--- src/rtl/sb_dsp_dma_if.sv ---
// rtl/sb_dsp_dma_if.sv - ISA-side bus bundle for the Sound Blaster DSP front end.
interface sb_dsp_dma_if;
  logic [9:0] A;
  logic [7:0] D_in;
  logic [7:0] D_out;
  logic       D_oe;
  logic       IOR;
  logic       IOW;
  logic       AEN;
  logic       DACK;
  logic       DRQ;
  logic       IRQ;

  modport master (
    output A, D_in, IOR, IOW, AEN, DACK,
    input  D_out, D_oe, DRQ, IRQ
  );

  modport slave (
    input  A, D_in, IOR, IOW, AEN, DACK,
    output D_out, D_oe, DRQ, IRQ
  );
endinterface

--- src/rtl/sb_dsp_dma.sv ---
// rtl/sb_dsp_dma.sv - Sound Blaster DSP port decode, command FSM, DMA fetch and paced PCM playback.
module sb_dsp_dma #(
  parameter logic [9:0]  BASE       = 10'h220,
  parameter int          CLK_PER_US = 50,
  parameter int          FIFO_AW    = 4,
  parameter logic [15:0] VERSION    = 16'h0201
) (
  input  logic         clk,
  input  logic         rst,
  sb_dsp_dma_if.slave  bus,
  output logic [7:0]   pcm,
  output logic         pcm_strobe
);
  localparam int DEPTH = 1 << FIFO_AW;
  localparam int US_W  = $clog2(CLK_PER_US + 1);

  typedef enum logic [1:0] {IDLE, ARG1, ARG2} cmd_state_t;

  // [0],[1] synchronise the raw strobe, [2] holds the previous synchronised level
  logic [2:0] ior_sh, iow_sh;
  logic ior_fall, ior_rise, iow_rise;
  logic port_en, hit_6, hit_a, hit_c, hit_e;
  logic wr_6, wr_c, rd_a, rd_e, rd_any, dsp_reset, dma_wr;

  cmd_state_t state, state_n;
  logic [7:0] opcode, arg_lo;
  logic       exec;
  logic [7:0] exec_op, exec_lo, exec_hi;
  logic       do_dac, do_tc, do_blk, do_single, do_auto, do_pause, do_resume;
  logic       do_spk_on, do_spk_off, do_exit, do_ver;
  logic [16:0] arg_count;

  logic [7:0] rb [2];
  logic [7:0] rb_n [2];
  logic [1:0] rb_cnt, rb_cnt_n;
  logic [1:0] push_v;
  logic [7:0] push_d [2];
  logic       in_reset;

  logic [7:0]  tc;
  logic [16:0] blk_size, remaining;
  logic        active, auto_init, paused, speaker, drq, irq;
  logic [7:0]  d_out, pcm_q;
  logic        d_oe, pcm_strobe_q;

  logic [7:0]         fifo_mem [DEPTH];
  logic [FIFO_AW-1:0] wp, rp;
  logic [FIFO_AW:0]   fifo_cnt;
  logic fifo_full, fifo_push, fifo_pop, blk_end, drq_ok;

  logic [US_W-1:0] us_cnt;
  logic [7:0]      per_cnt;
  logic            running, us_tick, tick;

  always_ff @(posedge clk or posedge rst) begin
    if (rst) begin
      ior_sh <= 3'b111;
      iow_sh <= 3'b111;
    end else begin
      ior_sh <= {ior_sh[1:0], bus.IOR};
      iow_sh <= {iow_sh[1:0], bus.IOW};
    end
  end

  assign ior_fall  = ior_sh[2] & ~ior_sh[1];
  assign ior_rise  = ~ior_sh[2] & ior_sh[1];
  assign iow_rise  = ~iow_sh[2] & iow_sh[1];
  assign port_en   = ~bus.AEN & bus.DACK;
  assign hit_6     = port_en && (bus.A == BASE + 10'h6);
  assign hit_a     = port_en && (bus.A == BASE + 10'hA);
  assign hit_c     = port_en && (bus.A == BASE + 10'hC);
  assign hit_e     = port_en && (bus.A == BASE + 10'hE);
  assign wr_6      = iow_rise & hit_6;
  assign wr_c      = iow_rise & hit_c;
  assign rd_a      = ior_fall & hit_a;
  assign rd_e      = ior_fall & hit_e;
  assign rd_any    = ior_fall & (hit_a | hit_c | hit_e);
  assign dsp_reset = wr_6 & bus.D_in[0];
  assign dma_wr    = iow_rise & ~bus.DACK & (remaining != 17'd0);

  always_ff @(posedge clk or posedge rst) begin
    if (rst) begin
      state  <= IDLE;
      opcode <= 8'h00;
      arg_lo <= 8'h00;
    end else begin
      state <= state_n;
      if (wr_c && state == IDLE) opcode <= bus.D_in;
      if (wr_c && state == ARG1) arg_lo <= bus.D_in;
    end
  end

  always_comb begin
    state_n = state;
    exec    = 1'b0;
    exec_op = opcode;
    exec_lo = bus.D_in;
    exec_hi = 8'h00;
    if (dsp_reset) begin
      state_n = IDLE;
    end else if (wr_c) begin
      case (state)
        IDLE: begin
          case (bus.D_in)
            8'h10, 8'h40, 8'h14, 8'h48: state_n = ARG1;
            8'h1C, 8'hD0, 8'hD4, 8'hD1, 8'hD3, 8'hDA, 8'hE1: begin
              exec    = 1'b1;
              exec_op = bus.D_in;
            end
            default: state_n = IDLE;
          endcase
        end
        ARG1: begin
          if (opcode == 8'h14 || opcode == 8'h48) begin
            state_n = ARG2;
          end else begin
            exec    = 1'b1;
            state_n = IDLE;
          end
        end
        ARG2: begin
          exec    = 1'b1;
          exec_lo = arg_lo;
          exec_hi = bus.D_in;
          state_n = IDLE;
        end
        default: state_n = IDLE;
      endcase
    end
  end

  assign do_dac     = exec && exec_op == 8'h10;
  assign do_tc      = exec && exec_op == 8'h40;
  assign do_blk     = exec && exec_op == 8'h48;
  assign do_single  = exec && exec_op == 8'h14;
  assign do_auto    = exec && exec_op == 8'h1C;
  assign do_pause   = exec && exec_op == 8'hD0;
  assign do_resume  = exec && exec_op == 8'hD4;
  assign do_spk_on  = exec && exec_op == 8'hD1;
  assign do_spk_off = exec && exec_op == 8'hD3;
  assign do_exit    = exec && exec_op == 8'hDA;
  assign do_ver     = exec && exec_op == 8'hE1;
  assign arg_count  = {1'b0, exec_hi, exec_lo} + 17'd1;

  // Pop first, then up to two pushes; a push into a full buffer is dropped
  always_comb begin
    push_v    = {do_ver, do_ver | (wr_6 & ~bus.D_in[0] & in_reset)};
    push_d[0] = do_ver ? VERSION[15:8] : 8'hAA;
    push_d[1] = VERSION[7:0];
    rb_n      = rb;
    rb_cnt_n  = rb_cnt;
    if (dsp_reset) begin
      rb_cnt_n = 2'd0;
    end else if (rd_a && rb_cnt != 2'd0) begin
      rb_n[0]  = rb[1];
      rb_cnt_n = rb_cnt - 2'd1;
    end
    for (int i = 0; i < 2; i++) begin
      if (push_v[i]) begin
        if (rb_cnt_n == 2'd0) begin
          rb_n[0]  = push_d[i];
          rb_cnt_n = 2'd1;
        end else if (rb_cnt_n == 2'd1) begin
          rb_n[1]  = push_d[i];
          rb_cnt_n = 2'd2;
        end
      end
    end
  end

  assign fifo_full = fifo_cnt == (FIFO_AW+1)'(DEPTH);
  assign fifo_push = dma_wr & ~fifo_full;
  assign fifo_pop  = tick && fifo_cnt != '0;
  assign blk_end   = dma_wr && remaining == 17'd1;
  assign drq_ok    = active && !paused && remaining != 17'd0 && !fifo_full;

  always_ff @(posedge clk) begin
    if (fifo_push) fifo_mem[wp] <= bus.D_in;
  end

  always_ff @(posedge clk or posedge rst) begin
    if (rst) begin
      rb[0] <= 8'h00;  rb[1] <= 8'h00;  rb_cnt <= 2'd0;  in_reset <= 1'b0;
      d_out <= 8'h00;  d_oe <= 1'b0;
      tc <= 8'hD3;  blk_size <= 17'd1;  remaining <= 17'd0;
      active <= 1'b0;  auto_init <= 1'b0;  paused <= 1'b0;  speaker <= 1'b0;
      drq <= 1'b0;  irq <= 1'b0;  pcm_q <= 8'h00;  pcm_strobe_q <= 1'b0;
      wp <= '0;  rp <= '0;  fifo_cnt <= '0;
    end else begin
      pcm_strobe_q <= 1'b0;
      rb     <= rb_n;
      rb_cnt <= rb_cnt_n;
      if (dsp_reset) in_reset <= 1'b1;
      else if (wr_6) in_reset <= 1'b0;

      if (rd_any) begin
        d_oe <= 1'b1;
        if (rd_a)      d_out <= (rb_cnt != 2'd0) ? rb[0] : 8'hFF;
        else if (rd_e) d_out <= {rb_cnt != 2'd0, 7'h7F};
        else           d_out <= 8'h00;
      end else if (ior_rise) begin
        d_oe <= 1'b0;
      end

      if (do_tc)  tc <= exec_lo;
      if (do_blk) blk_size <= arg_count;
      if (do_spk_on) speaker <= 1'b1;
      else if (do_spk_off) speaker <= 1'b0;
      if (do_pause) paused <= 1'b1;
      else if (do_resume) paused <= 1'b0;

      if (do_dac) begin
        pcm_q        <= exec_lo ^ 8'h80;
        pcm_strobe_q <= 1'b1;
      end else if (fifo_pop) begin
        pcm_q        <= fifo_mem[rp] ^ 8'h80;
        pcm_strobe_q <= 1'b1;
      end

      if (do_single) begin
        remaining <= arg_count;
        auto_init <= 1'b0;
        active    <= 1'b1;
      end else if (do_auto) begin
        remaining <= blk_size;
        auto_init <= 1'b1;
        active    <= 1'b1;
      end else if (dma_wr) begin
        remaining <= (blk_end && auto_init) ? blk_size : remaining - 17'd1;
        if (blk_end && !auto_init) active <= 1'b0;
      end
      if (do_exit) auto_init <= 1'b0;

      if (blk_end) irq <= 1'b1;
      else if (rd_e) irq <= 1'b0;
      drq <= drq_ok & ~dma_wr;

      if (fifo_push) wp <= wp + FIFO_AW'(1);
      if (fifo_pop)  rp <= rp + FIFO_AW'(1);
      if (fifo_push && !fifo_pop)      fifo_cnt <= fifo_cnt + (FIFO_AW+1)'(1);
      else if (!fifo_push && fifo_pop) fifo_cnt <= fifo_cnt - (FIFO_AW+1)'(1);

      // A mid-transfer reset wins over everything above, including a block-end IRQ
      if (dsp_reset) begin
        remaining <= 17'd0;  active <= 1'b0;  auto_init <= 1'b0;
        paused <= 1'b0;  speaker <= 1'b0;  drq <= 1'b0;  irq <= 1'b0;
        wp <= '0;  rp <= '0;  fifo_cnt <= '0;  pcm_strobe_q <= 1'b0;
      end
    end
  end

  // Sample period is (256 - tc) us, so the terminal period count is 255 - tc = ~tc
  assign running = (active || fifo_cnt != '0) && !paused;
  assign us_tick = running && us_cnt == US_W'(CLK_PER_US - 1);
  assign tick    = us_tick && per_cnt >= ~tc;

  always_ff @(posedge clk or posedge rst) begin
    if (rst) begin
      us_cnt  <= '0;
      per_cnt <= 8'h00;
    end else if (!running || dsp_reset) begin
      us_cnt  <= '0;
      per_cnt <= 8'h00;
    end else if (us_tick) begin
      us_cnt  <= '0;
      per_cnt <= tick ? 8'h00 : per_cnt + 8'h01;
    end else begin
      us_cnt <= us_cnt + US_W'(1);
    end
  end

  assign bus.D_out  = d_out;
  assign bus.D_oe   = d_oe;
  assign bus.DRQ    = drq;
  assign bus.IRQ    = irq;
  assign pcm        = speaker ? pcm_q : 8'h00;
  assign pcm_strobe = pcm_strobe_q;
endmodule

--- src/flat_wrapper.sv ---
// flat-port wrapper written by rule: the top's interface ports become plain ports
module sb_dsp_dma_flat 
#(
  parameter logic [9:0]  BASE       = 10'h220,
  parameter int          CLK_PER_US = 50,
  parameter int          FIFO_AW    = 4,
  parameter logic [15:0] VERSION    = 16'h0201
)
  (clk, rst, pcm, pcm_strobe, bus_A, bus_D_in, bus_IOR, bus_IOW, bus_AEN, bus_DACK, bus_D_out, bus_D_oe, bus_DRQ, bus_IRQ);
  sb_dsp_dma_if bus_i ();
  input  logic clk;
  input  logic rst;
  output logic [7:0] pcm;
  output logic pcm_strobe;
  input wire logic [$bits(bus_i.A)-1:0] bus_A;
  input wire logic [$bits(bus_i.D_in)-1:0] bus_D_in;
  input wire logic [$bits(bus_i.IOR)-1:0] bus_IOR;
  input wire logic [$bits(bus_i.IOW)-1:0] bus_IOW;
  input wire logic [$bits(bus_i.AEN)-1:0] bus_AEN;
  input wire logic [$bits(bus_i.DACK)-1:0] bus_DACK;
  output wire logic [$bits(bus_i.D_out)-1:0] bus_D_out;
  output wire logic [$bits(bus_i.D_oe)-1:0] bus_D_oe;
  output wire logic [$bits(bus_i.DRQ)-1:0] bus_DRQ;
  output wire logic [$bits(bus_i.IRQ)-1:0] bus_IRQ;
  assign bus_i.A = bus_A;
  assign bus_i.D_in = bus_D_in;
  assign bus_i.IOR = bus_IOR;
  assign bus_i.IOW = bus_IOW;
  assign bus_i.AEN = bus_AEN;
  assign bus_i.DACK = bus_DACK;
  assign bus_D_out = bus_i.D_out;
  assign bus_D_oe = bus_i.D_oe;
  assign bus_DRQ = bus_i.DRQ;
  assign bus_IRQ = bus_i.IRQ;
  sb_dsp_dma #(.BASE(BASE), .CLK_PER_US(CLK_PER_US), .FIFO_AW(FIFO_AW), .VERSION(VERSION)) u_core (.clk(clk), .rst(rst), .bus(bus_i), .pcm(pcm), .pcm_strobe(pcm_strobe));
endmodule
--- config.mk ---
export PLATFORM = asap7
export DESIGN_NAME = sb_dsp_dma_flat
export DESIGN_NICKNAME = d
export VERILOG_FILES = /design/src/rtl/sb_dsp_dma_if.sv /design/src/rtl/sb_dsp_dma.sv /design/src/flat_wrapper.sv
export SDC_FILE = /design/constraint.sdc
export NUM_CORES = 1
export LEC_CHECK = 0
export ABC_AREA = 0
export BUFFER_PORTS_ARGS = -buffer_cell BUFx2_ASAP7_75t_R
export CORE_MARGIN = 1
export CORE_UTILIZATION = 30
export CORNER = TC
export CTS_CLUSTER_DIAMETER = 5
export DETAILED_ROUTE_END_ITERATION = 12
export PLACE_DENSITY = 0.47
export SLEW_MARGIN = 10
export SYNTH_ARGS = -nofsm -noshare
export SYNTH_HDL_FRONTEND = slang
export SYNTH_SLANG_ARGS = --single-unit
--- constraint.sdc ---
# times in ps, capacitances in fF
create_clock -name clk -period 780 [get_ports clk]
set_clock_uncertainty 20 [all_clocks]
set_input_delay 234 -clock clk [delete_from_list [all_inputs] [get_ports clk]]
set_output_delay 234 -clock clk [all_outputs]
set_load 2 [all_outputs]
--- asap7_excerpts/config.mk ---
# Excerpt of asap7/config.mk
# The design's config.mk overrides what is set with ?=.
export DONT_USE_CELLS          = *x1p*_ASAP7* *xp*_ASAP7*
export DONT_USE_CELLS          += SDF* ICG*
export IO_PLACER_H             ?= M4
export IO_PLACER_V             ?= M5
export PLACE_DENSITY ?= 0.60
export MIN_ROUTING_LAYER       ?= M2
export MIN_CLK_ROUTING_LAYER   ?= M4
export MAX_ROUTING_LAYER       ?= M7
--- asap7_excerpts/tech.lef ---
# Excerpt of asap7/lef/asap7_tech_1x_201209.lef
LAYER M2
  TYPE ROUTING ;
  DIRECTION HORIZONTAL ;
  WIDTH 0.018 ;
  PITCH 0.045 0.036 ;
END M2
LAYER M3
  TYPE ROUTING ;
  DIRECTION VERTICAL ;
  PITCH 0.036 ;
  WIDTH 0.018 ;
END M3
LAYER M4
  TYPE ROUTING ;
  DIRECTION HORIZONTAL ;
  PITCH 0.048 ;
  WIDTH 0.024 ;
END M4
LAYER M5
  TYPE ROUTING ;
  DIRECTION VERTICAL ;
  PITCH 0.048 ;
  WIDTH 0.024 ;
END M5
LAYER M6
  TYPE ROUTING ;
  DIRECTION HORIZONTAL ;
  PITCH 0.064 ;
  WIDTH 0.032 ;
END M6
LAYER M7
  TYPE ROUTING ;
  DIRECTION VERTICAL ;
  PITCH 0.064 ;
  WIDTH 0.032 ;
  TYPE ROUTING ;
  DIRECTION VERTICAL ;
END M7
# Excerpt of asap7/lef/asap7sc7p5t_28_R_1x_220121a.lef
SITE asap7sc7p5t
  CLASS CORE ;
  SIZE 0.054 BY 0.270 ;
END asap7sc7p5t
--- asap7_excerpts/setRC.tcl ---
# Excerpt of asap7/setRC.tcl
# Resistance in kohm and capacitance in fF, per um of wire. Final timing uses extracted values instead.
set_layer_rc -layer M2 -resistance 4.62311E-02 -capacitance 1.84542E-01
set_layer_rc -layer M3 -resistance 3.63251E-02 -capacitance 1.53955E-01
set_layer_rc -layer M4 -resistance 2.03083E-02 -capacitance 1.89434E-01
set_layer_rc -layer M5 -resistance 1.93005E-02 -capacitance 1.71593E-01
set_layer_rc -layer M6 -resistance 1.18619E-02 -capacitance 1.76146E-01
set_layer_rc -layer M7 -resistance 1.25311E-02 -capacitance 1.47030E-01
set_wire_rc -signal -resistance 3.23151E-02 -capacitance 1.73323E-01
set_wire_rc -clock -resistance 5.13971E-02 -capacitance 1.44549E-01
--- asap7_excerpts/cells.lib ---
/* An excerpt, not the whole library; the values are those that the flow read. It holds, for a
   selection of cell families, the type with the most instances after synthesis (run 1). It also
   covers part of the worst setup path after synthesis (run 1). Delay tables are given for some arcs
   of that path, cut to the rows and columns near its slews and loads. Where several tables fit an
   arc's edges, the slowest sets its delay; tables that set no delay on this path are left out. All
   files have the units and conditions of the first. Other cells, attributes and tables are omitted.
   */
/* asap7/lib/NLDM/asap7sc7p5t_AO_RVT_TT_nldm_211120.lib.gz */
library (asap7sc7p5t_AO_RVT_TT_nldm_211120) {
  delay_model : table_lookup;
  capacitive_load_unit (1,ff);
  leakage_power_unit : "1pW";
  time_unit : "1ps";
  voltage_unit : "1V";
  nom_temperature : 25;
  nom_voltage : 0.7;
  operating_conditions (PVT_0P7V_25C) {
    process : 1;
    temperature : 25;
    voltage : 0.7;
  }
  lu_table_template (delay_template_7x7_x1) {
    variable_1 : input_net_transition;
    variable_2 : total_output_net_capacitance;
  }
  cell (AO21x1_ASAP7_75t_R) {
    area : 0.08748;
    leakage_power () {
      value : 121.333;
    }
    pin (Y) {
      direction : output;
      function : "(A1 * A2) + (B)";
    }
    pin (A1) {
      direction : input;
      capacitance : 0.556025;
    }
    pin (A2) {
      direction : input;
      capacitance : 0.57002;
    }
    pin (B) {
      direction : input;
      capacitance : 0.570737;
    }
  }
  cell (AOI21x1_ASAP7_75t_R) {
    area : 0.11664;
    pin (Y) {
      direction : output;
      function : "(!A1 * !B) + (!A2 * !B)";
      timing () {
        related_pin : "B";
        timing_sense : negative_unate;
        timing_type : combinational;
        when : "(A1 * !A2)";
        cell_fall (delay_template_7x7_x1) {
          index_1 ("10, 20, 40");
          index_2 ("0.72, 1.44, 2.88");
          values ( \
            "8.33107, 10.2108, 13.9394", \
            "10.8268, 13.32, 17.3159", \
            "14.1958, 17.6991, 23.159" \
          );
        }
      }
    }
    pin (A1) {
      direction : input;
      capacitance : 1.11252;
    }
    pin (A2) {
      direction : input;
      capacitance : 0.963289;
    }
    pin (B) {
      direction : input;
      capacitance : 1.13437;
    }
  }
}
/* asap7/lib/NLDM/asap7sc7p5t_INVBUF_RVT_TT_nldm_220122.lib.gz */
library (asap7sc7p5t_INVBUF_RVT_TT_nldm_211120) {
  lu_table_template (delay_template_7x7_x1) {
    variable_1 : input_net_transition;
    variable_2 : total_output_net_capacitance;
  }
  cell (BUFx8_ASAP7_75t_R) {
    area : 0.17496;
    pin (Y) {
      direction : output;
      function : "A";
      timing () {
        related_pin : "A";
        timing_sense : positive_unate;
        timing_type : combinational;
        cell_rise (delay_template_7x7_x1) {
          index_1 ("20, 40, 80");
          index_2 ("5.76, 11.52");
          values ( \
            "27.9944, 31.8678", \
            "34.5777, 38.3793", \
            "44.2194, 48.2163" \
          );
        }
      }
    }
    pin (A) {
      direction : input;
      capacitance : 0.852045;
    }
  }
  cell (INVx1_ASAP7_75t_R) {
    area : 0.04374;
    leakage_power () {
      value : 51.1588;
    }
    pin (Y) {
      direction : output;
      function : "!A";
    }
    pin (A) {
      direction : input;
      capacitance : 0.619928;
    }
  }
}
/* asap7/lib/NLDM/asap7sc7p5t_OA_RVT_TT_nldm_211120.lib.gz */
library (asap7sc7p5t_OA_RVT_TT_nldm_211120) {
  lu_table_template (delay_template_7x7_x1) {
    variable_1 : input_net_transition;
    variable_2 : total_output_net_capacitance;
  }
  cell (OA211x2_ASAP7_75t_R) {
    area : 0.11664;
    pin (Y) {
      direction : output;
      function : "(A1 * B * C) + (A2 * B * C)";
      timing () {
        related_pin : "A2";
        timing_sense : positive_unate;
        timing_type : combinational;
        cell_rise (delay_template_7x7_x1) {
          index_1 ("10, 20");
          index_2 ("1.44, 2.88");
          values ( \
            "26.9436, 31.0814", \
            "29.9906, 34.1595" \
          );
        }
      }
    }
    pin (A1) {
      direction : input;
      capacitance : 0.488092;
    }
    pin (A2) {
      direction : input;
      capacitance : 0.516908;
    }
    pin (B) {
      direction : input;
      capacitance : 0.393812;
    }
    pin (C) {
      direction : input;
      capacitance : 0.404454;
    }
  }
  cell (OA21x2_ASAP7_75t_R) {
    area : 0.10206;
    leakage_power () {
      value : 177.822;
    }
    pin (Y) {
      direction : output;
      function : "(A1 * B) + (A2 * B)";
    }
    pin (A1) {
      direction : input;
      capacitance : 0.554684;
    }
    pin (A2) {
      direction : input;
      capacitance : 0.584891;
    }
    pin (B) {
      direction : input;
      capacitance : 0.572654;
    }
  }
}
/* asap7/lib/NLDM/asap7sc7p5t_SEQ_RVT_TT_nldm_220123.lib */
library (asap7sc7p5t_SEQ_RVT_TT_nldm_220123) {
  cell (DFFASRHQNx1_ASAP7_75t_R) {
    area : 0.37908;
    leakage_power () {
      value : 288.555;
    }
    pin (QN) {
      direction : output;
      function : "IQN";
    }
    pin (CLK) {
      direction : input;
      capacitance : 0.462899;
    }
    pin (D) {
      direction : input;
      capacitance : 0.561679;
    }
    pin (RESETN) {
      direction : input;
      capacitance : 0.73979;
    }
    pin (SETN) {
      direction : input;
      capacitance : 1.07945;
    }
    ff (IQN,IQNN) {
      clear : "!SETN";
      clocked_on : "CLK";
      next_state : "!D";
      preset : "!RESETN";
    }
  }
}
/* asap7/lib/NLDM/asap7sc7p5t_SIMPLE_RVT_TT_nldm_211120.lib.gz */
library (asap7sc7p5t_SIMPLE_RVT_TT_nldm_211120) {
  lu_table_template (delay_template_7x7_x1) {
    variable_1 : input_net_transition;
    variable_2 : total_output_net_capacitance;
  }
  cell (NAND2x1_ASAP7_75t_R) {
    area : 0.08748;
    leakage_power () {
      value : 91.2355;
    }
    pin (Y) {
      direction : output;
      function : "(!A) + (!B)";
    }
    pin (A) {
      direction : input;
      capacitance : 0.990183;
    }
    pin (B) {
      direction : input;
      capacitance : 0.990331;
    }
  }
  cell (NOR2x1_ASAP7_75t_R) {
    area : 0.08748;
    pin (Y) {
      direction : output;
      function : "(!A * !B)";
      timing () {
        related_pin : "A";
        timing_sense : negative_unate;
        timing_type : combinational;
        cell_rise (delay_template_7x7_x1) {
          index_1 ("10, 20, 40");
          index_2 ("0.72, 1.44, 2.88");
          values ( \
            "11.0345, 13.9278, 19.6124", \
            "13.4771, 16.6966, 22.4117", \
            "16.7342, 20.6124, 27.3509" \
          );
        }
      }
    }
    pin (A) {
      direction : input;
      capacitance : 1.00136;
    }
    pin (B) {
      direction : input;
      capacitance : 1.01718;
    }
  }
  cell (OR3x1_ASAP7_75t_R) {
    area : 0.08748;
    pin (Y) {
      direction : output;
      function : "(A) + (B) + (C)";
      timing () {
        related_pin : "C";
        timing_sense : positive_unate;
        timing_type : combinational;
        cell_fall (delay_template_7x7_x1) {
          index_1 ("10, 20");
          index_2 ("0.72, 1.44");
          values ( \
            "29.074, 32.6708", \
            "31.1625, 34.7543" \
          );
        }
      }
    }
    pin (A) {
      direction : input;
      capacitance : 0.591509;
    }
    pin (B) {
      direction : input;
      capacitance : 0.553062;
    }
    pin (C) {
      direction : input;
      capacitance : 0.553348;
    }
  }
}
Use of the excerpt's cells after synthesis (run 1)
{ "synth_cell_usage": {"columns": ["lib_cell", "n", "area_um2"], "rows": [
  ["NAND2x1", 231, 20.208],
  ["OA21x2", 171, 17.452],
  ["INVx1", 156, 6.823],
  ["DFFASRHQNx1", 136, 51.555],
  ["AO21x1", 118, 10.323],
  ["OA211x2", 102, 11.897],
  ["OR3x1", 73, 6.386],
  ["NOR2x1", 60, 5.249],
  ["AOI21x1", 25, 2.916],
  ["BUFx8", 2, 0.350],
  ["types not in the excerpt (38)", 574, 84.272],
  ["total", 1648, 217.432]
]} }

Slew, load and delay along the worst setup path after synthesis (run 1)
OpenSTA, ideal clock, no wires.
{ "synth_launch": {"path_type": "input port to flip-flop", "port_arrival_ps": 234.0} }
{ "synth_arcs": {"columns": ["lib_cell", "pins", "edges", "input_slew_ps", "fanout", "load_fF", "arc_delay_ps", "out_arrival_ps"], "rows": [
  ["BUFx3", "A -> Y", "fall -> fall", 0.0, 9, 5.90, 21.1, 255.1],
  ["NOR2x1", "A -> Y", "fall -> rise", 17.8, 2, 1.03, 14.3, 269.4],
  ["AND5x1", "E -> Y", "rise -> rise", 14.6, 1, 0.44, 40.6, 310.0],
  ["AO32x2", "B1 -> Y", "rise -> rise", 15.1, 5, 3.35, 37.0, 347.0],
  ["BUFx8", "A -> Y", "rise -> rise", 24.4, 10, 6.07, 29.6, 376.6],
  ["OA211x2", "A2 -> Y", "rise -> rise", 14.3, 2, 1.70, 29.0, 405.6],
  ["AOI21x1", "B -> Y", "rise -> fall", 15.9, 2, 1.02, 10.7, 416.3],
  ["OR4x1", "B -> Y", "fall -> fall", 19.4, 1, 1.00, 39.0, 455.3],
  ["BUFx4f", "A -> Y", "fall -> fall", 16.2, 10, 6.49, 25.2, 480.5],
  ["OR3x1", "C -> Y", "fall -> fall", 15.6, 1, 0.53, 29.3, 509.8],
  ["BUFx2", "A -> Y", "fall -> fall", 10.7, 7, 6.48, 29.9, 539.8],
  ["BUFx2", "A -> Y", "fall -> fall", 26.0, 10, 6.42, 35.1, 574.9],
  ["NAND2x1", "B -> Y", "fall -> rise", 26.0, 1, 0.57, 13.9, 588.8],
  ["OA21x2", "B -> Y", "rise -> rise", 17.6, 1, 0.56, 22.4, 611.2]
]} }
{ "synth_path_end": {"arrival_time_ps": 611.2, "t_required_ps": 741.2, "setup_slack_ps": 129.9} }

==> impl_results.md, run 1 <==
- Status: complete, no violations
- Netlist Area Pre-Place: between 200 and 250 µm²
- Seq/Total Area, Yosys: 0.409
- Fin Setup TNS: 0 ps
- # port buffers: 43
- Critical path peak fanout: 18
- Clk buf depth: 3
- Final Max Tran Viols: 0
- Die W: slightly below 30 µm
- Final setup violation count: 0
- DR WL/cell: about 2.7 µm
- CTS tree: built
- Synth Flop Type: DFFASRHQNx1
- Req. time, crit path: about 830 ps
- Initial core utilization: 0.302
- Synth warn: 1
- Row count: 99
- Fin crit period: 669 ps
- Crit-path slowest cell: OAI21x1
- CP Capture Type: flop
- Static Leak: between 200 and 250 nW
- Worst path max stage delay: between 80 and 90 ps
- Max Fclk: between 1000 and 1500 MHz
- DR DRC count: 0
- Detailed Route WL: about 5600 µm
- Clk slew on worst S/H paths: a little over 9 ps
- Root Driver: BUFx8
- CP bufs+invs: 1
- Number of library cell types mapped by synthesis: 48
- Synthesis-stage register bit count: roughly 260
- Post_cts resized: 0
- Async SR Flop Fraction: 0.515
- Count leader, synth: NAND2x1
- FF+latch area: between 80 and 90 µm²
- Hold WC Path Type: reg -> reg
- # diodes: 0
- Global-route wire length before repair: 8220 µm
- CP cell instances: BUFx2 > AND5x1 > AO32x2 > OAI21x1 > AO21x2 > OR4x2 > OAI21x1 > AO22x1 > AO21x1
- Startpoint Class: primary input
- Post-Syn Instances: around 1600
- Pwr dens: 8090 nW/µm²
- Final period utilization: 0.858
- Via/cell ratio: 7.52
- Die area: between 800 and 900 µm²
- Synth top area share: 0.237
- Io pins: 44
- Worst-Skew Late Latency: roughly 100 ps
- Worst hold margin: between 20 and 25 ps
- Final ANT Viol Nets: 0
- Post-CTS Setup Inserts: 0
- Yosys top cell by area: DFFASRHQNx1
- Detail Placement HPWL: 3900 µm
- Nets: 1824
- Mean post-synth cell area: 0.132 µm²
- Peak supply drop: about 0.0033 V
- GRT Util Overall: 0.0790
- FF-to-FF setup slack: 187 ps
- Clock sink total: about 260
- Die Y: ~29 µm
- DRT iter0 DRCs: roughly 360
- Top cells by area, synth: DFFASRHQNx1, DFFHQNx1, NAND2x1
- Hold_buf cts: 0
- Core ar.: around 700 µm²
- Worst slew pin tran: between 200 and 250 ps
- Max H-tree Level: 2
- Drt first pass iters: 4
- Share of layout cells above drive strength 1: 0.332
- CP Data Arrival Time: roughly 720 ps
- Synth top cells by count: NAND2x1, OA21x2, INVx1, DFFASRHQNx1, DFFHQNx1
- Crit Path Class: in -> reg
- Number of global-route vias before repair: between 10000 and 15000
- Routability congestion estimate: 0.574
- CTS Buf Count: 55
- Unrepaired setup endpoints after global routing: false
- Largest net degree at the start of global routing: 71
- CP delay by family, top: compound AO/OA/AOI/OAI gates
- Slew HR: 0.314
- Fill cells: 3412
- Hold Fails Final Rpt: 0
- Area Growth Syn to Fin: 16.1%
- Max-cap violations: 0
- Grt ovf: 0
- Crit path top cell by count: OAI21x1
- Area taken by multi-input logic gates: roughly 110 µm²
- Fin util: 0.351
- Via Count: approximately 16000
-- layout by cell type, fill, tap and decap left out, types with 50 or more instances in the layout --
cell type	instances
AND2x2	53
AND3x1	64
AO21x1	118
BUFx16f	50
DFFASRHQNx1	136
DFFHQNx1	128
INVx1	155
NAND2x1	231
NOR2x1	60
OA211x2	102
OA21x2	171
OR3x1	73
TIEHIx1	136
-- report_power, final --
group	switching [mW]	internal (mW)	leakage, nW
clock network	0.263	0.608	37.4
logic	0.218	0.308	139
registers	0.0907	0.553	53.0
total	0.571	1.47	229
-- layout make-up --
cell class | instances | share of cell area
flip-flops and latches | 264 | 0.352
multi-input cells | 1112 | 0.446
well taps | 248 | 0.0287
inverters | 158 | 0.0277
clock inverters | 22 | 0.0133
clock buffers | 79 | 0.0867
tie cells | 136 | 0.0236
repair buffers | 71 | 0.0224
-- state kept, by name, summed over array words and instances, names as in the netlist, 2 cells and up --
name              cells
u_core.rb_cnt         2
u_core.rp             4
u_core.blk_size      17
u_core.state          2
u_core.fifo_cnt       5
u_core.pcm_q          8
u_core.per_cnt        8
u_core.arg_lo         8
u_core.bus.D_out      8
u_core.opcode         8
u_core.tc             8
u_core.wp             4
u_core.iow_sh         3
u_core.us_cnt         6
u_core.rb            16
u_core.remaining     17
u_core.fifo_mem     128
u_core.ior_sh         3
-- worst paths after layout --
path	cells past startpoint	from	to
max	9	bus_D_in[0]	u_core.remaining[11]$_DFFE_PP0P_
min	1	u_core.iow_sh[0]$_DFF_PP1_	u_core.iow_sh[1]$_DFF_PP1_
max reg2reg	13	u_core.remaining[1]$_DFFE_PP0P_	u_core.fifo_cnt[4]$_DFFE_PP0P_
min reg2reg	1	u_core.iow_sh[0]$_DFF_PP1_	u_core.iow_sh[1]$_DFF_PP1_
max in group asynchronous	3	rst	u_core.bus.IRQ$_DFFE_PP0P_
min in group asynchronous	2	rst	u_core.fifo_cnt[3]$_DFFE_PP0P_
-- per-layer routing --
| layer | vias up | track usage | routed length [µm] |
|---|---|---|---|
| M7 | - | 0 | 0 |
| M6 | 0 | 0 | 0 |
| M5 | 0 | 0.0158 | 139 |
| M4 | 128 | 0.0208 | 423 |
| M3 | 722 | 0.149 | 2570 |
| M2 | 9062 | 0.201 | 2450 |
| M1 | 5809 | - | - |
-- metrics by stage --
stage | setup slack (ps) | power (mW) | instances | instance area, µm²
final | 111 | 2.04 | 2090 | 252
after global routing | 97.2 | 2.11 | 2090 | 252
after CTS | 121 | 2.05 | 2090 | 252
after detailed placement | 18.4 | 1.18 | 1989 | 227
after global placement | 22.4 | 1.17 | 1989 | 227
after floorplan | 130 | 1.11 | 1783 | 223
-- worst reg2reg max path, stage delays in order, from the launching register on --
cell         delay, ps
DFFASRHQNx1         78
AND5x1              59
AND4x1              58
NAND3x1             30
NAND3x1             59
NOR2x1              59
NAND2x1             36
FAx1                39
OR3x1               36
INVx1                9
AND3x1              24
AO21x1              18
XNOR2x2             35
AND2x2              19
-- kinds of logic after synthesis --
kind of cell,count (synthesis),share of synthesized area
and+or+nand+nor,587,0.245
AOI/OAI and AO/OA,485,0.242
buffers and inverters,271,0.0739
DFF,264,0.409
xor gates and xnor gates,38,0.0280
adders and majority gates,2,0.00188
other,1,0.000201
Note: power is estimated with default switching activity, not from simulation.
==> run 2: changes to the inputs <==
--- a/config.mk
+++ b/config.mk
@@ -7,12 +7,14 @@
 export LEC_CHECK = 0
 export ABC_AREA = 0
 export BUFFER_PORTS_ARGS = -buffer_cell BUFx2_ASAP7_75t_R
+export CELL_PAD_IN_SITES_DETAIL_PLACEMENT = 1
+export CELL_PAD_IN_SITES_GLOBAL_PLACEMENT = 1
 export CORE_MARGIN = 1
 export CORE_UTILIZATION = 30
 export CORNER = TC
 export CTS_CLUSTER_DIAMETER = 5
 export DETAILED_ROUTE_END_ITERATION = 12
-export PLACE_DENSITY = 0.47
+export PLACE_DENSITY = 0.55
 export SLEW_MARGIN = 10
 export SYNTH_ARGS = -nofsm -noshare
 export SYNTH_HDL_FRONTEND = slang
==> run 2 against run 1 <==
First-iteration DRC count down 6.7%. Sequential power about the same. Count of clock-buffer cells in the layout down 3. Routed wire length up 3.9%. Critical endpoint is now u_core.rb[14]$_DFF_PP0_. Utilization down 0.49 points. Clock power down 13%. Final cell count down 0.48%. Via count down 1.1%.
==> impl_results.md, run 2 (synthesis gave the netlist of run 1 again) <==
- Hold_buf cts: 0
- Grt ovf: 0
- Peak supply drop: roughly 0.0026 V
- Most common cell after layout, fill and taps aside: NAND2x1
- Req. time, crit path: approximately 850 ps
- Die area: roughly 840 µm²
- Status: complete, no violations
- Startpoint Class: primary input
- Fin crit period: 655 ps
- CP bufs+invs: 1
- Final ANT Viol Nets: 0
- Post-CTS Setup Inserts: 0
- Worst r2r src: u_core.remaining[1]$_DFFE_PP0P_
- Critical path peak fanout: 15
- Post_cts resized: 0
- Final period utilization: 0.840
- Core ar.: approximately 700 µm²
- CTS tree: built
- Io pins: 44
- Static Leak: 225 nW
- Worst slew pin tran: 227 ps
- Hold_sp: u_core.ior_sh[0]$_DFF_PP1_
- CP Data Arrival Time: just over 700 ps
- Die Y: between 20 and 30 µm
- Final worst-path setup slack: ~120 ps
- DR WL/cell: between 2 and 3 µm
- Max-cap violations: 0
- Nets: about 1800
- Final setup violation count: 0
- # port buffers: 43
- DR DRC count: 0
- Via Count: 15500
- Detail Placement HPWL: ~3900 µm
- Initial core utilization: 0.302
- Largest net degree at the start of global routing: 90
- Pre-CTS setup slack: 36.3 ps
- Via/cell ratio: roughly 7.5
- Pwr dens: 7760 nW/µm²
- Routability congestion estimate: 0.573
- Fill cells: between 3000 and 4000
- Fin Setup TNS: 0 ps
- Clk buf depth: 3
- Crit-path slowest cell: OR5x1
- CTS Buf Count: 50
- CP cell instances: BUFx2 > AND2x2 > AND4x1 > AND4x1 > OAI21x1 > AO21x1 > OR3x1 > OR5x1 > AO21x1 > OA211x2
- Number of global-route vias before repair: between 10000 and 15000
- CP delay by family, top: simple AND/OR/NAND/NOR gates
- Commonest cells after routing, fill and taps aside: NAND2x1, OA21x2, INVx1, DFFASRHQNx1, TIEHIx1
- Unrepaired setup endpoints after global routing: false
- Row count: 99
- Worst path max stage delay: ~77 ps
- Hold Fails Final Rpt: 0
- Top flop regs: u_core.fifo_mem x128, u_core.blk_size x17, u_core.remaining x17
- Root Driver: BUFx8
- Max H-tree Level: 2
- Drt first pass iters: 4
- GRT Util Overall: 0.0824
- Most flops, register: u_core.fifo_mem
- Worst-Skew Late Latency: 101 ps
- CP Capture Type: flop
- Hold WC Path Type: reg -> reg
- Global-route wire length before repair: roughly 8600 µm
- Critical Path Source: bus_A[2]
- FF-to-FF setup slack: 206 ps
- Final Max Tran Viols: 0
- Slew HR: 0.290
- Clk slew on worst S/H paths: about 11 ps
- Die W: 28.9 µm
- Max Fclk: ~1500 MHz
- Clock sink total: 264
- Largest register FFs: roughly 130
- DRT iter0 DRCs: between 300 and 400
- Share of layout cells above drive strength 1: 0.329
- Crit Path Class: in -> reg
- Detailed Route WL: 5790 µm
- # diodes: 0
- Area Growth Syn to Fin: 14.5%
run 2: worst paths after layout:
check,end,cells after the start
worst min register to register,u_core.ior_sh[1]$_DFF_PP1_,1
worst max-delay path,u_core.rb[14]$_DFF_PP0_,10
worst min-delay path,u_core.ior_sh[1]$_DFF_PP1_,1
min in group asynchronous,u_core.rb[14]$_DFF_PP0_,2
max in group asynchronous,u_core.blk_size[0]$_DFFE_PP1P_,3
worst max register to register,u_core.fifo_cnt[4]$_DFFE_PP0P_,13
run 2: routing by layer:
layer	global-route usage	vias up	routed length, µm
M1	-	5794	-
M2	0.193	9112	2450
M3	0.175	529	2920
M4	0.0172	107	306
M5	0.0145	0	116
M6	0	0	0
M7	0	-	0
run 2: worst register-to-register path, delay by kind of cell (launching register included):
family / cells / stage delay [ps]
compound gates: 1 / 18
flops: 1 / 79
buf+inv: 1 / 9
fa+ha+maj: 1 / 39
simple gates: 9 / 364
xor+xnor: 1 / 34
run 2: through the flow:
| step | total power, mW | area, µm² | util | std cells | hold WS (ps) |
|---|---|---|---|---|---|
| 3_5_place_dp | 1.18 | 227 | 0.316 | 1989 | 27.7 |
| 4_1_cts | 1.94 | 249 | 0.346 | 2080 | 27.9 |
| 2_1_floorplan | 1.11 | 223 | - | 1783 | 26.6 |
| 6_report | 1.93 | 249 | 0.346 | 2080 | 27.6 |
| 5_1_grt | 1.99 | 249 | 0.346 | 2080 | 28.9 |
| 3_3_place_gp | 1.17 | 227 | 0.316 | 1989 | 28.1 |
run 2: layout make-up:
class                      instances  area (µm²)  share of cell area
clock buffer                      76        19.4              0.0780
timing repair buffer              71        5.76              0.0231
tie                              136        5.95              0.0239
tap                              248        7.23              0.0291
sequential                       264        88.9               0.357
multi-input combinational       1112         112               0.452
inverter                         158        6.98              0.0281
clock inverter                    15        2.19             0.00879
run 2: report_power, final:
part           internal [mW]  leakage, nW  switching (mW)
sequential             0.554         53.0          0.0898
clock                  0.526         32.0           0.236
combinational          0.308          140           0.217
total                   1.39          225           0.543
==> run 3: changes to the inputs <==
--- a/config.mk
+++ b/config.mk
@@ -14,7 +14,7 @@
 export CORNER = TC
 export CTS_CLUSTER_DIAMETER = 5
 export DETAILED_ROUTE_END_ITERATION = 12
-export PLACE_DENSITY = 0.55
+export PLACE_DENSITY = 0.53
 export SLEW_MARGIN = 10
 export SYNTH_ARGS = -nofsm -noshare
 export SYNTH_HDL_FRONTEND = slang
==> constraint.sdc (replaced) <==
# times in ps, capacitances in fF
create_clock -name clk -period 625 [get_ports clk]
set_clock_uncertainty 20 [all_clocks]
set_input_delay 187.5 -clock clk [delete_from_list [all_inputs] [get_ports clk]]
set_output_delay 187.5 -clock clk [all_outputs]
set_load 2 [all_outputs]
==> run 3 against run 2 <==
Cell area increased by 3.4%. Sequential power grew 25%. Hold slack got worse by 1.7 ps. Largest cell class unchanged. Highest routed layer unchanged. Critical path type is now reg -> reg.
==> impl_results.md, run 3 (synthesis gave the netlist of run 1 again) <==
- # placed instances: a little over 2000
- M3 Use GR: 0.168
- Max-cap violations: 0
- Max H-tree Level: 2
- Pwr dens: around 9900 nW/µm²
- Final setup violation count: 0
- Crit-path slowest cell: DFFASRHQNx1
- Routability congestion estimate: 0.549
- Die area: between 800 and 900 µm²
- Share of power burned in combinational logic: 0.259
- Fin crit period: about 540 ps
- Via/cell ratio: 7.25
- DR WL/cell: around 2.7 µm
- Io pins: 44
- Unrepaired setup endpoints after global routing: false
- Drt first pass iters: 3
- Area Growth Syn to Fin: 18.4%
- Max Fclk: about 1900 MHz
- Area after DPL: ~230 µm²
- Clock share of power: 0.426
- Fin Setup TNS: 0 ps
- Worst path max stage delay: roughly 78 ps
- Clk buf depth: 3
- Crit Path Class: reg -> reg
- Critical path peak fanout: 6
- # port buffers: 43
- Static Leak: about 240 nW
- Status: complete, no violations
- Most flops, register: u_core.fifo_mem
- DR DRC count: 0
- Largest net degree at the start of global routing: slightly below 90
- Internal Power: 1.86 mW
- Global-route wire length before repair: 8500 µm
- Crit path top cell by count: NAND3x1
- CP Capture Type: flop
- DRT iter0 DRCs: around 290
- Final std cell area, no fill: 257 µm²
- Sw frac: 0.272
- Commonest cells after routing, fill and taps aside: NAND2x1, OA21x2, INVx1, DFFASRHQNx1, TIEHIx1
- Die W: ~29 µm
- Startpoint Class: flop
- Hold WC Path Type: reg -> reg
- Final Max Tran Viols: 0
- Worst slew pin tran: ~260 ps
- Peak supply drop: around 0.0032 V
- Hold Fails Final Rpt: 0
- Worst-Skew Late Latency: approximately 100 ps
- M3 WL post-DR: roughly 2800 µm
- Slew HR: 0.196
- Grt ovf: 0
- Via Count: approximately 16000
- Clock sink total: 264
- CP Data Arrival Time: 595 ps
- Detail Placement HPWL: around 4000 µm
- Wire length on M2: roughly 2500 µm
- Share of layout cells above drive strength 1: 0.350
- Number of global-route vias before repair: ~14000
- Root Driver: BUFx8
- Clk slew on worst S/H paths: between 10 and 15 ps
- M2 usage: 0.199
- CP cell instances: AND5x1 > AND4x1 > NAND3x1 > NAND3x1 > NOR2x1 > NAND2x1 > FAx1 > OR3x1 > INVx1 > AND3x1 > AO21x1 > XNOR2x2 > AND2x2
- Initial core utilization: 0.302
- CP bufs+invs: 1
- Top flop regs: u_core.fifo_mem x128, u_core.blk_size x17, u_core.remaining x17
- GRT Util Overall: 0.0814
- Busiest grt layer: M2
- CP delay by family, top: simple AND/OR/NAND/NOR gates
- Row count: 99
- Core ar.: roughly 720 µm²
- Post_cts resized: 0
- Largest register FFs: 128
- Nets: roughly 1900
- Die Y: approximately 29 µm
- Post-CTS Setup Inserts: 0
- Layout Cells excl Fill: 2139
- Req. time, crit path: slightly below 700 ps
- Worst hold margin: about 26 ps
- Switch Pwr: about 0.7 mW
- CTS tree: built
- Final period utilization: 0.864
- CTS Buf Count: 52
- Detailed Route WL: ~5700 µm
- Most common cell after layout, fill and taps aside: NAND2x1
- DR WL M4: between 200 and 300 µm
- # diodes: 0
- Final ANT Viol Nets: 0
- Seq pwr share: 0.314
- M4 GRT Util: 0.0142
- Hold_buf cts: 0
[run 3: cell count changes in the layout (fill, tap and decap cells not counted), moves of 2 or more]
cell     previous run  this run
BUFx6f              3        11
BUFx3              25        73
BUFx2              50        44
INVx3               5         9
BUFx24              1         8
BUFx8              10         8
BUFx16f            45        48
[run 3: layer usage]
layer | up-vias | share of wire
M7 | - | 0
M6 | 0 | 0
M5 | 0 | 0.020
M4 | 107 | 0.047
M3 | 456 | 0.50
M2 | 9032 | 0.44
M1 | 5911 | -
[run 3: path summary, 6_finish.rpt]
path / from / end / slack (ps) / depth (start not counted)
hold reg to reg: u_core.ior_sh[0]$_DFF_PP1_ / u_core.ior_sh[1]$_DFF_PP1_ / 26 / 1
hold / removal: u_core.ior_sh[0]$_DFF_PP1_ / u_core.ior_sh[1]$_DFF_PP1_ / 26 / 1
max in group asynchronous: rst / u_core.pcm_q[3]$_DFFE_PP0P_ / 314 / 3
setup / recovery: u_core.remaining[1]$_DFFE_PP0P_ / u_core.fifo_cnt[4]$_DFFE_PP0P_ / 85 / 13
setup reg to reg: u_core.remaining[1]$_DFFE_PP0P_ / u_core.fifo_cnt[4]$_DFFE_PP0P_ / 85 / 13
min in group asynchronous: rst / u_core.bus.D_out[4]$_DFFE_PP0P_ / 86 / 2
[run 3: worst register-to-register path, stage by stage, from the launching register on]
cell,delay (ps)
DFFASRHQNx1,78
AND5x1,59
AND4x1,60
NAND3x1,26
NAND3x1,32
NOR2x1,41
NAND2x1,35
FAx1,38
OR3x1,37
INVx1,9
AND3x1,24
AO21x1,18
XNOR2x2,23
AND2x2,19
[run 3: final cells by class]
| type | instances | area, µm² |
|---|---|---|
| fill | 4031 | 461 |
| multi-input combinational | 1112 | 112 |
| sequential | 264 | 88.9 |
| clock buffer | 77 | 22.6 |
| timing repair buffer | 127 | 11.1 |
| tap | 248 | 7.23 |
| inverter | 158 | 6.98 |
| tie | 136 | 5.95 |
| clock inverter | 17 | 2.17 |
[run 3: through the flow]
stage	setup WS [ps]	power, mW	utilization
finish	85.1	2.55	0.358
global route	68.5	2.63	0.358
CTS	85.6	2.57	0.358
detailed placement	1.14	1.48	0.324
global placement	4.81	1.47	0.324
floorplan	21.4	1.39	-
[run 3: power by group through the flow]
stage               Sequential (mW)  Combinational [mW]  Clock [mW]
floorplan                     0.795               0.596           0
global placement              0.812               0.659           0
detailed placement            0.813               0.662           0
CTS                           0.804               0.666        1.10
global route                  0.813               0.697        1.12
finish                        0.803               0.662        1.09
